`config.mk`:
```
export PLATFORM = asap7
export DESIGN_NAME = valu_seq
export DESIGN_NICKNAME = d
export VERILOG_FILES = /design/src/rtl/valu_seq.sv
export SDC_FILE = /design/constraint.sdc
export NUM_CORES = 1
export LEC_CHECK = 0
export ABC_AREA = 0
export BUFFER_PORTS_ARGS = -buffer_cell BUFx2_ASAP7_75t_R
export CORE_UTILIZATION = 45
export CORNER = TC
export DETAILED_ROUTE_END_ITERATION = 12
export PLACE_DENSITY = 0.8
export SLEW_MARGIN = 25
export SYNTH_ARGS = -nofsm -noshare
export SYNTH_HDL_FRONTEND = slang
export SYNTH_SLANG_ARGS = --single-unit
```
`constraint.sdc`:
```
# times in ps, capacitances in fF
create_clock -name clk_i -period 270 [get_ports clk_i]
set_input_delay 13.5 -clock clk_i [delete_from_list [all_inputs] [get_ports clk_i]]
set_output_delay 13.5 -clock clk_i [all_outputs]
set_load 2 [all_outputs]
```
`src/rtl/valu_seq.sv`:
```
// Element sequencer for the vector ALU path: steps the shared scalar ALU through each element
// of one vector op, driving VRF read/write addresses and ALU control, stalling for multi-cycle MUL.
module valu_seq #(
  parameter int unsigned VLMAX   = 16,
  parameter int unsigned ELEM_W  = $clog2(VLMAX),
  parameter int unsigned VL_W    = $clog2(VLMAX) + 1,
  parameter int unsigned MUL_LAT = 3
) (
  input  logic              clk_i,
  input  logic              rst_n_i,
  input  logic              start_valid_i,
  output logic              start_ready_o,
  input  logic [2:0]        ctrl_i,
  input  logic [4:0]        vs1_i,
  input  logic [4:0]        vs2_i,
  input  logic [4:0]        vd_i,
  input  logic [VL_W-1:0]   vl_i,
  output logic [4:0]        rd_vreg1_o,
  output logic [4:0]        rd_vreg2_o,
  output logic [ELEM_W-1:0] rd_elem_o,
  output logic [2:0]        alu_ctrl_o,
  output logic              wr_en_o,
  output logic [4:0]        wr_vreg_o,
  output logic [ELEM_W-1:0] wr_elem_o,
  output logic              busy_o,
  output logic              done_o
);

  localparam int unsigned   LatW    = (MUL_LAT > 1) ? $clog2(MUL_LAT) : 1;
  localparam logic [VL_W-1:0] VlMax = VL_W'(VLMAX);
  localparam logic [LatW-1:0] LatLast = LatW'(MUL_LAT - 1);
  localparam logic [2:0]    CtrlAdd = 3'b001;
  localparam logic [2:0]    CtrlMul = 3'b110;

  typedef enum logic [1:0] {StIdle, StExec, StDone} state_e;

  state_e              state_q, state_d;
  logic [2:0]          ctrl_q, ctrl_d;
  logic [4:0]          vs1_q, vs1_d, vs2_q, vs2_d, vd_q, vd_d;
  logic [VL_W-1:0]     vl_q, vl_d;
  logic [ELEM_W-1:0]   elem_q, elem_d;
  logic [LatW-1:0]     lat_q, lat_d;

  logic [2:0]          ctrl_legal;
  logic [VL_W-1:0]     vl_eff;
  logic                step;
  logic                last_elem;

  // Unsupported codes fall back to add so the shared ALU always sees a defined op.
  always_comb begin
    ctrl_legal = CtrlAdd;
    case (ctrl_i)
      3'b001, 3'b010, 3'b011, 3'b100, 3'b110: ctrl_legal = ctrl_i;
      default:                                ctrl_legal = CtrlAdd;
    endcase
  end

  assign vl_eff    = (vl_i > VlMax) ? VlMax : vl_i;
  assign step      = (ctrl_q != CtrlMul) || (lat_q == LatLast);
  assign last_elem = (VL_W'(elem_q) == (vl_q - VL_W'(1)));

  always_comb begin
    state_d = state_q;
    ctrl_d  = ctrl_q;
    vs1_d   = vs1_q;
    vs2_d   = vs2_q;
    vd_d    = vd_q;
    vl_d    = vl_q;
    elem_d  = elem_q;
    lat_d   = lat_q;
    unique case (state_q)
      StIdle: begin
        if (start_valid_i) begin
          ctrl_d  = ctrl_legal;
          vs1_d   = vs1_i;
          vs2_d   = vs2_i;
          vd_d    = vd_i;
          vl_d    = vl_eff;
          elem_d  = '0;
          lat_d   = '0;
          state_d = (vl_eff == '0) ? StDone : StExec;
        end
      end
      StExec: begin
        if (step) begin
          lat_d = '0;
          if (last_elem) begin
            state_d = StDone;
          end else begin
            elem_d = elem_q + ELEM_W'(1);
          end
        end else begin
          lat_d = lat_q + LatW'(1);
        end
      end
      StDone:  state_d = StIdle;
      default: state_d = StIdle;
    endcase
  end

  always_ff @(posedge clk_i or negedge rst_n_i) begin
    if (!rst_n_i) begin
      state_q <= StIdle;
      ctrl_q  <= '0;
      vs1_q   <= '0;
      vs2_q   <= '0;
      vd_q    <= '0;
      vl_q    <= '0;
      elem_q  <= '0;
      lat_q   <= '0;
    end else begin
      state_q <= state_d;
      ctrl_q  <= ctrl_d;
      vs1_q   <= vs1_d;
      vs2_q   <= vs2_d;
      vd_q    <= vd_d;
      vl_q    <= vl_d;
      elem_q  <= elem_d;
      lat_q   <= lat_d;
    end
  end

  // Addresses and control are only driven while stepping elements; zero otherwise.
  always_comb begin
    rd_vreg1_o = '0;
    rd_vreg2_o = '0;
    rd_elem_o  = '0;
    alu_ctrl_o = '0;
    wr_en_o    = 1'b0;
    wr_vreg_o  = '0;
    wr_elem_o  = '0;
    if (state_q == StExec) begin
      rd_vreg1_o = vs1_q;
      rd_vreg2_o = vs2_q;
      rd_elem_o  = elem_q;
      alu_ctrl_o = ctrl_q;
      wr_en_o    = step;
      wr_vreg_o  = vd_q;
      wr_elem_o  = elem_q;
    end
  end

  assign start_ready_o = (state_q == StIdle);
  assign busy_o        = !start_ready_o;
  assign done_o        = (state_q == StDone);

endmodule
```
`asap7_excerpts/config.mk`:
```
# From asap7/config.mk (excerpt)
# A value set with ?= is a default, which the design's own settings replace.
export DONT_USE_CELLS          = *x1p*_ASAP7* *xp*_ASAP7*
export DONT_USE_CELLS          += SDF* ICG*
export PLACE_DENSITY ?= 0.60
export MIN_ROUTING_LAYER       ?= M2
export MIN_CLK_ROUTING_LAYER   ?= M4
export MAX_ROUTING_LAYER       ?= M7
```
`asap7_excerpts/tech.lef`:
```
# From asap7/lef/asap7_tech_1x_201209.lef (excerpt)
LAYER M1
  TYPE ROUTING ;
  DIRECTION VERTICAL ;
  PITCH 0.036 ;
  WIDTH 0.018 ;
END M1
LAYER M2
  TYPE ROUTING ;
  DIRECTION HORIZONTAL ;
  WIDTH 0.018 ;
  PITCH 0.045 0.036 ;
END M2
LAYER M3
  TYPE ROUTING ;
  DIRECTION VERTICAL ;
  PITCH 0.036 ;
  WIDTH 0.018 ;
END M3
LAYER M4
  TYPE ROUTING ;
  DIRECTION HORIZONTAL ;
  PITCH 0.048 ;
  WIDTH 0.024 ;
END M4
LAYER M5
  TYPE ROUTING ;
  DIRECTION VERTICAL ;
  PITCH 0.048 ;
  WIDTH 0.024 ;
END M5
LAYER M6
  TYPE ROUTING ;
  DIRECTION HORIZONTAL ;
  PITCH 0.064 ;
  WIDTH 0.032 ;
END M6
LAYER M7
  TYPE ROUTING ;
  DIRECTION VERTICAL ;
  PITCH 0.064 ;
  WIDTH 0.032 ;
  TYPE ROUTING ;
  DIRECTION VERTICAL ;
END M7
# From asap7/lef/asap7sc7p5t_28_R_1x_220121a.lef (excerpt)
SITE asap7sc7p5t
  CLASS CORE ;
  SIZE 0.054 BY 0.270 ;
END asap7sc7p5t
```
`asap7_excerpts/setRC.tcl`:
```
# From asap7/setRC.tcl (excerpt)
# Resistance in kohm and capacitance in fF, per um of wire. Final timing uses extracted values instead.
set_layer_rc -layer M2 -resistance 4.62311E-02 -capacitance 1.84542E-01
set_layer_rc -layer M3 -resistance 3.63251E-02 -capacitance 1.53955E-01
set_layer_rc -layer M4 -resistance 2.03083E-02 -capacitance 1.89434E-01
set_layer_rc -layer M5 -resistance 1.93005E-02 -capacitance 1.71593E-01
set_layer_rc -layer M6 -resistance 1.18619E-02 -capacitance 1.76146E-01
set_layer_rc -layer M7 -resistance 1.25311E-02 -capacitance 1.47030E-01
set_wire_rc -signal -resistance 3.23151E-02 -capacitance 1.73323E-01
set_wire_rc -clock -resistance 5.13971E-02 -capacitance 1.44549E-01
```
`asap7_excerpts/cells.lib`:
```
/* Parts of the Liberty data used for synthesis and timing (excerpt, values as in the source). It
   holds, for a selection of cell families, the type with the most total area after synthesis. Some
   cells of the worst setup path after synthesis are included. Delay tables are given for some arcs
   of that path, cut to the rows and columns near its slews and loads. Where several tables fit an
   arc's edges, the slowest sets its delay; tables that set no delay on this path are left out. All
   files have the units and conditions of the first. Other cells, attributes and tables are omitted.
   */
/* asap7/lib/NLDM/asap7sc7p5t_AO_RVT_TT_nldm_211120.lib.gz */
library (asap7sc7p5t_AO_RVT_TT_nldm_211120) {
  delay_model : table_lookup;
  capacitive_load_unit (1,ff);
  leakage_power_unit : "1pW";
  time_unit : "1ps";
  voltage_unit : "1V";
  input_threshold_pct_fall : 50;
  input_threshold_pct_rise : 50;
  nom_temperature : 25;
  nom_voltage : 0.7;
  output_threshold_pct_fall : 50;
  output_threshold_pct_rise : 50;
  slew_lower_threshold_pct_fall : 10;
  slew_lower_threshold_pct_rise : 10;
  slew_upper_threshold_pct_fall : 90;
  slew_upper_threshold_pct_rise : 90;
  operating_conditions (PVT_0P7V_25C) {
    process : 1;
    temperature : 25;
    voltage : 0.7;
  }
  lu_table_template (delay_template_7x7_x1) {
    variable_1 : input_net_transition;
    variable_2 : total_output_net_capacitance;
  }
  cell (AO21x1_ASAP7_75t_R) {
    area : 0.08748;
    leakage_power () {
      value : 121.333;
    }
    pin (Y) {
      direction : output;
      function : "(A1 * A2) + (B)";
    }
    pin (A1) {
      direction : input;
      capacitance : 0.556025;
    }
    pin (A2) {
      direction : input;
      capacitance : 0.57002;
    }
    pin (B) {
      direction : input;
      capacitance : 0.570737;
    }
  }
  cell (AOI21x1_ASAP7_75t_R) {
    area : 0.11664;
    pin (Y) {
      direction : output;
      function : "(!A1 * !B) + (!A2 * !B)";
      timing () {
        related_pin : "A1";
        timing_sense : negative_unate;
        timing_type : combinational;
        cell_rise (delay_template_7x7_x1) {
          index_1 ("5, 10, 20");
          index_2 ("0.36, 0.72, 1.44");
          values ( \
            "8.22399, 9.76198, 12.7172", \
            "9.4793, 11.0027, 13.9756", \
            "11.3523, 13.1862, 16.4899" \
          );
        }
      }
    }
    pin (A1) {
      direction : input;
      capacitance : 1.11252;
    }
    pin (A2) {
      direction : input;
      capacitance : 0.963289;
    }
    pin (B) {
      direction : input;
      capacitance : 1.13437;
    }
  }
}
/* asap7/lib/NLDM/asap7sc7p5t_INVBUF_RVT_TT_nldm_220122.lib.gz */
library (asap7sc7p5t_INVBUF_RVT_TT_nldm_211120) {
  lu_table_template (delay_template_7x7_x1) {
    variable_1 : input_net_transition;
    variable_2 : total_output_net_capacitance;
  }
  cell (BUFx2_ASAP7_75t_R) {
    area : 0.0729;
    leakage_power () {
      value : 136.426;
    }
    pin (Y) {
      direction : output;
      function : "A";
    }
    pin (A) {
      direction : input;
      capacitance : 0.534279;
    }
  }
  cell (BUFx6f_ASAP7_75t_R) {
    area : 0.1458;
    pin (Y) {
      direction : output;
      function : "A";
      timing () {
        related_pin : "A";
        timing_sense : positive_unate;
        timing_type : combinational;
        cell_fall (delay_template_7x7_x1) {
          index_1 ("10, 20");
          index_2 ("2.88, 5.76, 11.52, 23.04");
          values ( \
            "17.6858, 19.9362, 23.7036, 30.4251", \
            "21.2604, 23.4789, 27.2467, 33.9522" \
          );
        }
      }
    }
    pin (A) {
      direction : input;
      capacitance : 1.20287;
    }
  }
}
/* asap7/lib/NLDM/asap7sc7p5t_SEQ_RVT_TT_nldm_220123.lib */
library (asap7sc7p5t_SEQ_RVT_TT_nldm_220123) {
  cell (DFFASRHQNx1_ASAP7_75t_R) {
    area : 0.37908;
    leakage_power () {
      value : 288.555;
    }
    pin (QN) {
      direction : output;
      function : "IQN";
    }
    pin (CLK) {
      direction : input;
      capacitance : 0.462899;
    }
    pin (D) {
      direction : input;
      capacitance : 0.561679;
    }
    pin (RESETN) {
      direction : input;
      capacitance : 0.73979;
    }
    pin (SETN) {
      direction : input;
      capacitance : 1.07945;
    }
    ff (IQN,IQNN) {
      clear : "!SETN";
      clocked_on : "CLK";
      next_state : "!D";
      preset : "!RESETN";
    }
  }
}
/* asap7/lib/NLDM/asap7sc7p5t_SIMPLE_RVT_TT_nldm_211120.lib.gz */
library (asap7sc7p5t_SIMPLE_RVT_TT_nldm_211120) {
  lu_table_template (delay_template_7x7_x1) {
    variable_1 : input_net_transition;
    variable_2 : total_output_net_capacitance;
  }
  cell (AND3x1_ASAP7_75t_R) {
    area : 0.08748;
    leakage_power () {
      value : 100.76;
    }
    pin (Y) {
      direction : output;
      function : "(A * B * C)";
      timing () {
        related_pin : "B";
        timing_sense : positive_unate;
        timing_type : combinational;
        cell_fall (delay_template_7x7_x1) {
          index_1 ("5, 10, 20, 40");
          index_2 ("0.72, 1.44");
          values ( \
            "14.5214, 17.1845", \
            "16.3601, 19.0343", \
            "19.7583, 22.4385", \
            "24.8667, 27.6454" \
          );
        }
      }
    }
    pin (A) {
      direction : input;
      capacitance : 0.589755;
    }
    pin (B) {
      direction : input;
      capacitance : 0.553015;
    }
    pin (C) {
      direction : input;
      capacitance : 0.55229;
    }
  }
  cell (NOR2x1_ASAP7_75t_R) {
    area : 0.08748;
    leakage_power () {
      value : 82.0628;
    }
    pin (Y) {
      direction : output;
      function : "(!A * !B)";
    }
    pin (A) {
      direction : input;
      capacitance : 1.00136;
    }
    pin (B) {
      direction : input;
      capacitance : 1.01718;
    }
  }
  cell (OR3x1_ASAP7_75t_R) {
    area : 0.08748;
    pin (Y) {
      direction : output;
      function : "(A) + (B) + (C)";
      timing () {
        related_pin : "C";
        timing_sense : positive_unate;
        timing_type : combinational;
        cell_fall (delay_template_7x7_x1) {
          index_1 ("5, 10, 20, 40");
          index_2 ("0.72, 1.44, 2.88");
          values ( \
            "27.9606, 31.5357, 37.4773", \
            "29.074, 32.6708, 38.621", \
            "31.1625, 34.7543, 40.6799", \
            "34.8504, 38.4776, 44.4442" \
          );
        }
      }
    }
    pin (A) {
      direction : input;
      capacitance : 0.591509;
    }
    pin (B) {
      direction : input;
      capacitance : 0.553062;
    }
    pin (C) {
      direction : input;
      capacitance : 0.553348;
    }
  }
  cell (XOR2x2_ASAP7_75t_R) {
    area : 0.16038;
    pin (Y) {
      direction : output;
      function : "(A * !B) + (!A * B)";
      timing () {
        related_pin : "B";
        timing_sense : positive_unate;
        timing_type : combinational;
        when : "!A";
        cell_fall (delay_template_7x7_x1) {
          index_1 ("40, 80");
          index_2 ("1.44, 2.88");
          values ( \
            "35.2004, 38.8317", \
            "42.8682, 46.6986" \
          );
        }
      }
    }
    pin (A) {
      direction : input;
      capacitance : 0.920837;
    }
    pin (B) {
      direction : input;
      capacitance : 0.972031;
    }
  }
}
```
After elaboration in Yosys (flattened, before gate mapping)
Cells that the tools add are included.
{"block": "totals", "input_bits": 26, "ff_bits": 31, "output_inout_bits": 30}
{"block": "classes", "n_reduce_logical": 10, "muxes": 20, "n_lt_le_gt_ge": 1, "n_addsub": 3, "n_eq_ne": 14}
{"op": "$mux W5", "n": 4}
{"op": "$mux W4", "n": 4}
{"op": "$mux W2", "n": 6}
{"op": "$ne A2 B2 Y1 const B", "n": 4}
{"op": "$pmux W2 S2", "n": 2}
{"op": "$pmux W4 S2", "n": 1}
{"op": "$eq A3 B2 Y1 const B", "n": 2}
{"op": "$eq A3 B3 Y1 const B", "n": 2}
{"op": "$mux W3", "n": 2}
{"op": "$eq A4 B5 Y1", "n": 1}
{"op": "$gt A5 B5 Y1 const B", "n": 1}
{"op": "$logic_not A5 Y1", "n": 1}
{"op": "$reduce_or A5 Y1", "n": 1}
{"op": "$sub A5 B1 Y5 const B", "n": 1}
{"op": "$add A4 B1 Y4 const B", "n": 1}
{"op": "$eq A2 B2 Y1 const B", "n": 2}
{"op": "$reduce_and A2 Y1", "n": 2}
{"op": "$reduce_and A4 Y1", "n": 1}
{"op": "$eq A3 B1 Y1 const B", "n": 1}
{"op": "$ne A3 B3 Y1 const B", "n": 1}
{"op": "$reduce_and A3 Y1", "n": 1}
{"op": "$add A2 B1 Y2 const B", "n": 1}
{"op": "$eq A2 B1 Y1 const B", "n": 1}
{"op": "$logic_not A2 Y1", "n": 1}
{"op": "4 further kinds", "n": 4}

Depth between registers and ports, before layout
{"block": "depth", "ltp_word": 6, "ltp_mapped": 7, "depth_no_buf": 6}

Least setup slack after synthesis
OpenSTA, ideal clock, no wires.
{"block": "synth_path", "path_type": "reg-to-reg", "startpoint": "register vl_q[1]", "endpoint": "register state_q[1]", "arrival_ps": 249.3, "setup_time_ps": 24.3, "path_stages_with_launch": 8, "required_ps": 245.7, "period_less_slack_ps": 273.6, "path_slack_ps": -3.6, "n_path_buf": 1, "cell_sequence": "DFFASRHQNx1 > XOR2x2 > OR3x1 > AND3x1 > OR4x1 > BUFx6f > OR3x1 > AOI21x1"}
{"block": "synth_via", "elab_chain_len": 4}
{"element": "start: declaration", "line_no": "40", "rtl": "logic [VL_W-1:0] vl_q, vl_d;"}
{"element": "start signal: assignment", "line_no": "117", "rtl": "vl_q <= vl_d;"}
{"element": "$sub A5 B1 Y5", "line_no": "60", "rtl": "assign last_elem = (VL_W'(elem_q) == (vl_q - VL_W'(1)));"}
{"element": "$eq A4 B5 Y1", "line_no": "60"}
{"element": "$ne A2 B2 Y1 (no line)"}
{"element": "$reduce_and A3 Y1 (no line)"}
{"element": "end signal: assignment", "line_no": "103", "rtl": "state_q <= StIdle;"}
{"element": "end signal: assignment", "line_no": "112", "rtl": "state_q <= state_d;"}
{"element": "end: declaration", "line_no": "37", "rtl": "state_e state_q, state_d;"}
Every way passes these cells.
A chain may end at the register's enable or synchronous reset.

Worst setup path in the final report
Same ends and word-level chain as after synthesis.

Use of the excerpt's cells after synthesis
{"cell": "DFFASRHQNx1", "n": 31, "total_area_um2": 11.751}
{"cell": "NOR2x1", "n": 39, "total_area_um2": 3.412}
{"cell": "AO21x1", "n": 26, "total_area_um2": 2.274}
{"cell": "AND3x1", "n": 13, "total_area_um2": 1.137}
{"cell": "BUFx2", "n": 11, "total_area_um2": 0.802}
{"cell": "OR3x1", "n": 4, "total_area_um2": 0.350}
{"cell": "AOI21x1", "n": 2, "total_area_um2": 0.233}
{"cell": "XOR2x2", "n": 1, "total_area_um2": 0.160}
{"cell": "BUFx6f", "n": 1, "total_area_um2": 0.146}
{"cell": "other types (16)", "n": 51, "total_area_um2": 4.534}
{"cell": "all cells", "n": 179, "total_area_um2": 24.801}

Worst setup path after synthesis, arc by arc
OpenSTA, ideal clock, no wires.
{"block": "synth_launch", "path_type": "reg-to-reg", "launch_clock_arrival_ps": 0.0}
{"cell": "DFFASRHQNx1", "arc": "CLK->QN", "edge_in_out": "rise->fall", "input_transition_ps": 0.0, "fanout": 6, "output_load_fF": 3.77, "arc_delay_ps": 69.7}
{"cell": "XOR2x2", "arc": "B->Y", "edge_in_out": "fall->fall", "input_transition_ps": 43.8, "fanout": 1, "output_load_fF": 0.55, "arc_delay_ps": 33.7}
{"cell": "OR3x1", "arc": "C->Y", "edge_in_out": "fall->fall", "input_transition_ps": 9.5, "fanout": 1, "output_load_fF": 0.54, "arc_delay_ps": 28.1}
{"cell": "AND3x1", "arc": "B->Y", "edge_in_out": "fall->fall", "input_transition_ps": 11.3, "fanout": 1, "output_load_fF": 0.59, "arc_delay_ps": 16.3}
{"cell": "OR4x1", "arc": "A->Y", "edge_in_out": "fall->fall", "input_transition_ps": 7.6, "fanout": 1, "output_load_fF": 1.20, "arc_delay_ps": 34.9}
{"cell": "BUFx6f", "arc": "A->Y", "edge_in_out": "fall->fall", "input_transition_ps": 17.5, "fanout": 10, "output_load_fF": 7.23, "arc_delay_ps": 23.6}
{"cell": "OR3x1", "arc": "C->Y", "edge_in_out": "fall->fall", "input_transition_ps": 13.0, "fanout": 1, "output_load_fF": 1.11, "arc_delay_ps": 31.7}
{"cell": "AOI21x1", "arc": "A1->Y", "edge_in_out": "fall->rise", "input_transition_ps": 15.3, "fanout": 1, "output_load_fF": 0.56, "arc_delay_ps": 11.4}
{"block": "synth_capture", "arrival_ps": 249.3, "required_ps": 245.7, "path_slack_ps": -3.6}

==> impl_metrics.yaml <==
detailed_routing:
  vias_per_cell: 5.786
  first_pass_iters: 3
  drt-total-wl_um: 555
  route.detailed.drc: 0
  ant_nets: 0
  drt-initial-drc-count: 61
  via_count: 2164
  wl_per_cell_um: 1.484
timing:
  rsz0062_at_grt: "true"
  period_share_pct: 104.7
  fmax_mhz: 3538
  timing.hold.ws_ps: 0.9941
  slew-limit-headroom_pct: 74.92
  slew_violations: 0
  finalHoldViolations: 0
  fin_skew_ps: 4.157
  tightest_slew_ps: 80.27
  setup_viol: 5
  fin_crit_ps: 282.6
  postLayoutSetupSlackWorst_ps: -12.62
yosys:
  synthTopCellsByCount: "NOR2x1 (39), DFFASRHQNx1 (31), AO21x1 (26)"
  ys.flop_type: "DFFASRHQNx1"
  synthArstFlopShare_pct: 100.0
  synth_top_cell_area_share_pct: 47.38
  yosys.area.top_type: "DFFASRHQNx1"
  synthTopCellsByArea: "DFFASRHQNx1 (47%), NOR2x1 (14%), AO21x1 (9.2%)"
  ys_seq_area_share_pct: 47.38
  ys_warn_count: 1
  ys_ff_latch: 31
  synth.most_common_cell: "NOR2x1"
  avgSynthCellArea_um2: 0.1386
  synth_cells: 179
  synth_cell_type_count: 25
  syn_area_um2: 24.80
worst_setup_path:
  crit_path_top_delay_cell: "DFFASRHQNx1"
  crit_fanout: 10
  cp_common_cell: "OR4x1"
  critPathKind: "flop to flop"
  path_cells: "BUFx3 -> OR4x1 -> AND3x1 -> OR4x1 -> BUFx6f -> OR3x1 -> AOI21x1"
  cp_top_family: "simple AND/OR/NAND/NOR gates"
  critical_path_buf_inv_count: 2
  cpPeakStageDelay_ps: 80
  critPathCaptureType: "flop"
  crit_required_ps: 306
  worst_ep_arrival_time_ps: 318
  start_kind: "flop"
cts:
  clk_path_buf_depth: 2
  cts.sinks: 31
  cts_buffers: 5
  htreeDepth: 2
  cts_tree: "done"
  clkTransAtPathRegs_ps: 29
  clk_latency_ps: 50
  root_buffer: "BUFx2"
job:
  cap_violations: 0
floorplan:
  die_y_um: 9.423
  dieWidth_um: 9.423
  start_util_pct: 46.32
  pin_count: 56
  num_rows: 27
  core_um2: 53.54
  die_area_um2: 88.79
global_route:
  grt_max_degree: 33
  grt_pass1_wl_um: 898
  gr-total-overflow: 0
  grt_pass1_vias: 2040
  grt_use_total_pct: 7.977
power:
  p_int_mw: 0.5238
  leakage_nw: 25.35
  p_switching_mw: 0.3443
  ir_drop_uv: 6514
  sw_frac_of_total_pct: 39.66
  p_clk_share_pct: 10.5
  powerDensity_nw_per_um2: 23920
  pwr-share-seq_pct: 31.5
  p_comb_share_pct: 58.0
  total_power_mw: 0.8681
place:
  place_area_um2: 31.92
  port_buffers: 55
  hpwlAfterDp_um: 384.5
  gp_congestion: 0.5250
  preCtsSetupSlack_ps: -17.86
worst_hold_path:
  hold_class: "input port to flop"
finish:
  nets: 345
  antennaDiodeCount: 0
  fill_cells: 283
  design_area_um2: 36.29
  syn_to_final_growth_pct: 46.32
  drive_gt1_share_pct: 43.44
status:
  violations: "negative setup slack"
  status: "finished with violations"
-- what timing repair did --
item                                    4_1_cts  5_1_grt
endpoints found under the hold margin        54        1
cloned                                        0        0
endpoints found under the setup margin       23       23
hold buffers                                 45        1
gates resized for setup                       2        1
pin swaps                                     0        0
setup buffers                                 2        0
-- state kept, by name, indices dropped and copies added (netlist names) --
signal	cells
vs1_q	5
lat_q	2
state_q	2
ctrl_q	3
vl_q	5
vd_q	5
elem_q	4
vs2_q	5
-- kinds of logic (layout without fill, tap and decap cells) --
kind of cell	Yosys count	after routing	share of synthesized area [%]
buffers and inverters	29	140	6.820
xor gates and xnor gates	5	5	3.233
AOI/OAI and AO/OA	38	38	15.11
other	1	31	0.1764
DFF	31	31	47.38
and+or+nand+nor	75	75	27.28
-- power groups by stage --
| stage | clock network [mW] | registers (mW) | logic, mW |
|---|---|---|---|
| finish | 0.0913 | 0.274 | 0.503 |
| global route | 0.0961 | 0.277 | 0.526 |
| detailed placement | 0 | 0.279 | 0.480 |
| global placement | 0 | 0.278 | 0.476 |
| CTS | 0.0926 | 0.273 | 0.501 |
| floorplan | 0 | 0.272 | 0.362 |
-- placed cells by master (no fill, tap or decap), types with 2 or more instances in the layout --
cell	n
XNOR2x2	4
BUFx6f	3
TIEHIx1	31
NOR2x1	39
AO21x1	26
OAI21x1	2
INVx1	17
OA211x2	2
OR3x1	4
DFFASRHQNx1	31
AOI21x1	2
AO221x1	2
BUFx8	2
OA21x2	2
AND4x1	4
OR4x1	2
AND2x2	5
NAND2x1	5
AND3x1	13
BUFx2	107
BUFx3	11
-- worst paths after layout --
kind / start / end / slack (ps) / depth (start not counted)
setup / recovery: vl_q[1]$_DFFE_PN0P_ / state_q[1]$_DFFE_PN0P_ / -13 / 7
hold / removal: start_valid_i / state_q[1]$_DFFE_PN0P_ / 1 / 4
setup reg to reg: vl_q[1]$_DFFE_PN0P_ / state_q[1]$_DFFE_PN0P_ / -13 / 7
hold reg to reg: ctrl_q[2]$_DFFE_PN0P_ / ctrl_q[2]$_DFFE_PN0P_ / 64 / 1
max in group asynchronous: rst_n_i / vs1_q[0]$_DFFE_PN0P_ / 173 / 5
min in group asynchronous: rst_n_i / vl_q[4]$_DFFE_PN0P_ / 13 / 4
-- area by class of cell --
cell class | count | area [µm²] | area share, %
sequential | 31 | 11.75 | 32.38
multi-input combinational | 118 | 11.31 | 31.18
timing repair buffer | 115 | 8.763 | 24.15
tap | 54 | 1.575 | 4.339
tie | 31 | 1.356 | 3.736
clock buffer | 8 | 0.7873 | 2.170
inverter | 17 | 0.7436 | 2.049
-- routing by layer --
layer	part of all wire, %	global-route usage, %	wire (µm)	up-vias
M7	0	0	0	-
M6	0	0	0	0
M5	5.9	3.262	33	0
M4	8.5	2.934	47	48
M3	53	17.15	295	142
M2	32	15.34	178	1136
M1	-	-	-	838
-- through the flow --
stage	TNS, ps	std cells	utilization, %
floorplan	-3.598	209	-
global placement	-13.65	318	59.61
detailed placement	-30.32	318	59.61
CTS	-35.15	373	67.59
global route	-71.69	374	67.78
finish	-36.46	374	67.78
-- worst reg2reg max path: cells and delay by family, from the launching register on --
kind	cells	stage delay [ps]
and+or+nand+nor	4	123
AOI/OAI and AO/OA	1	12
DFF	1	80
buffers and inverters	2	54
No activity file was read; power rests on OpenSTA's default activity.
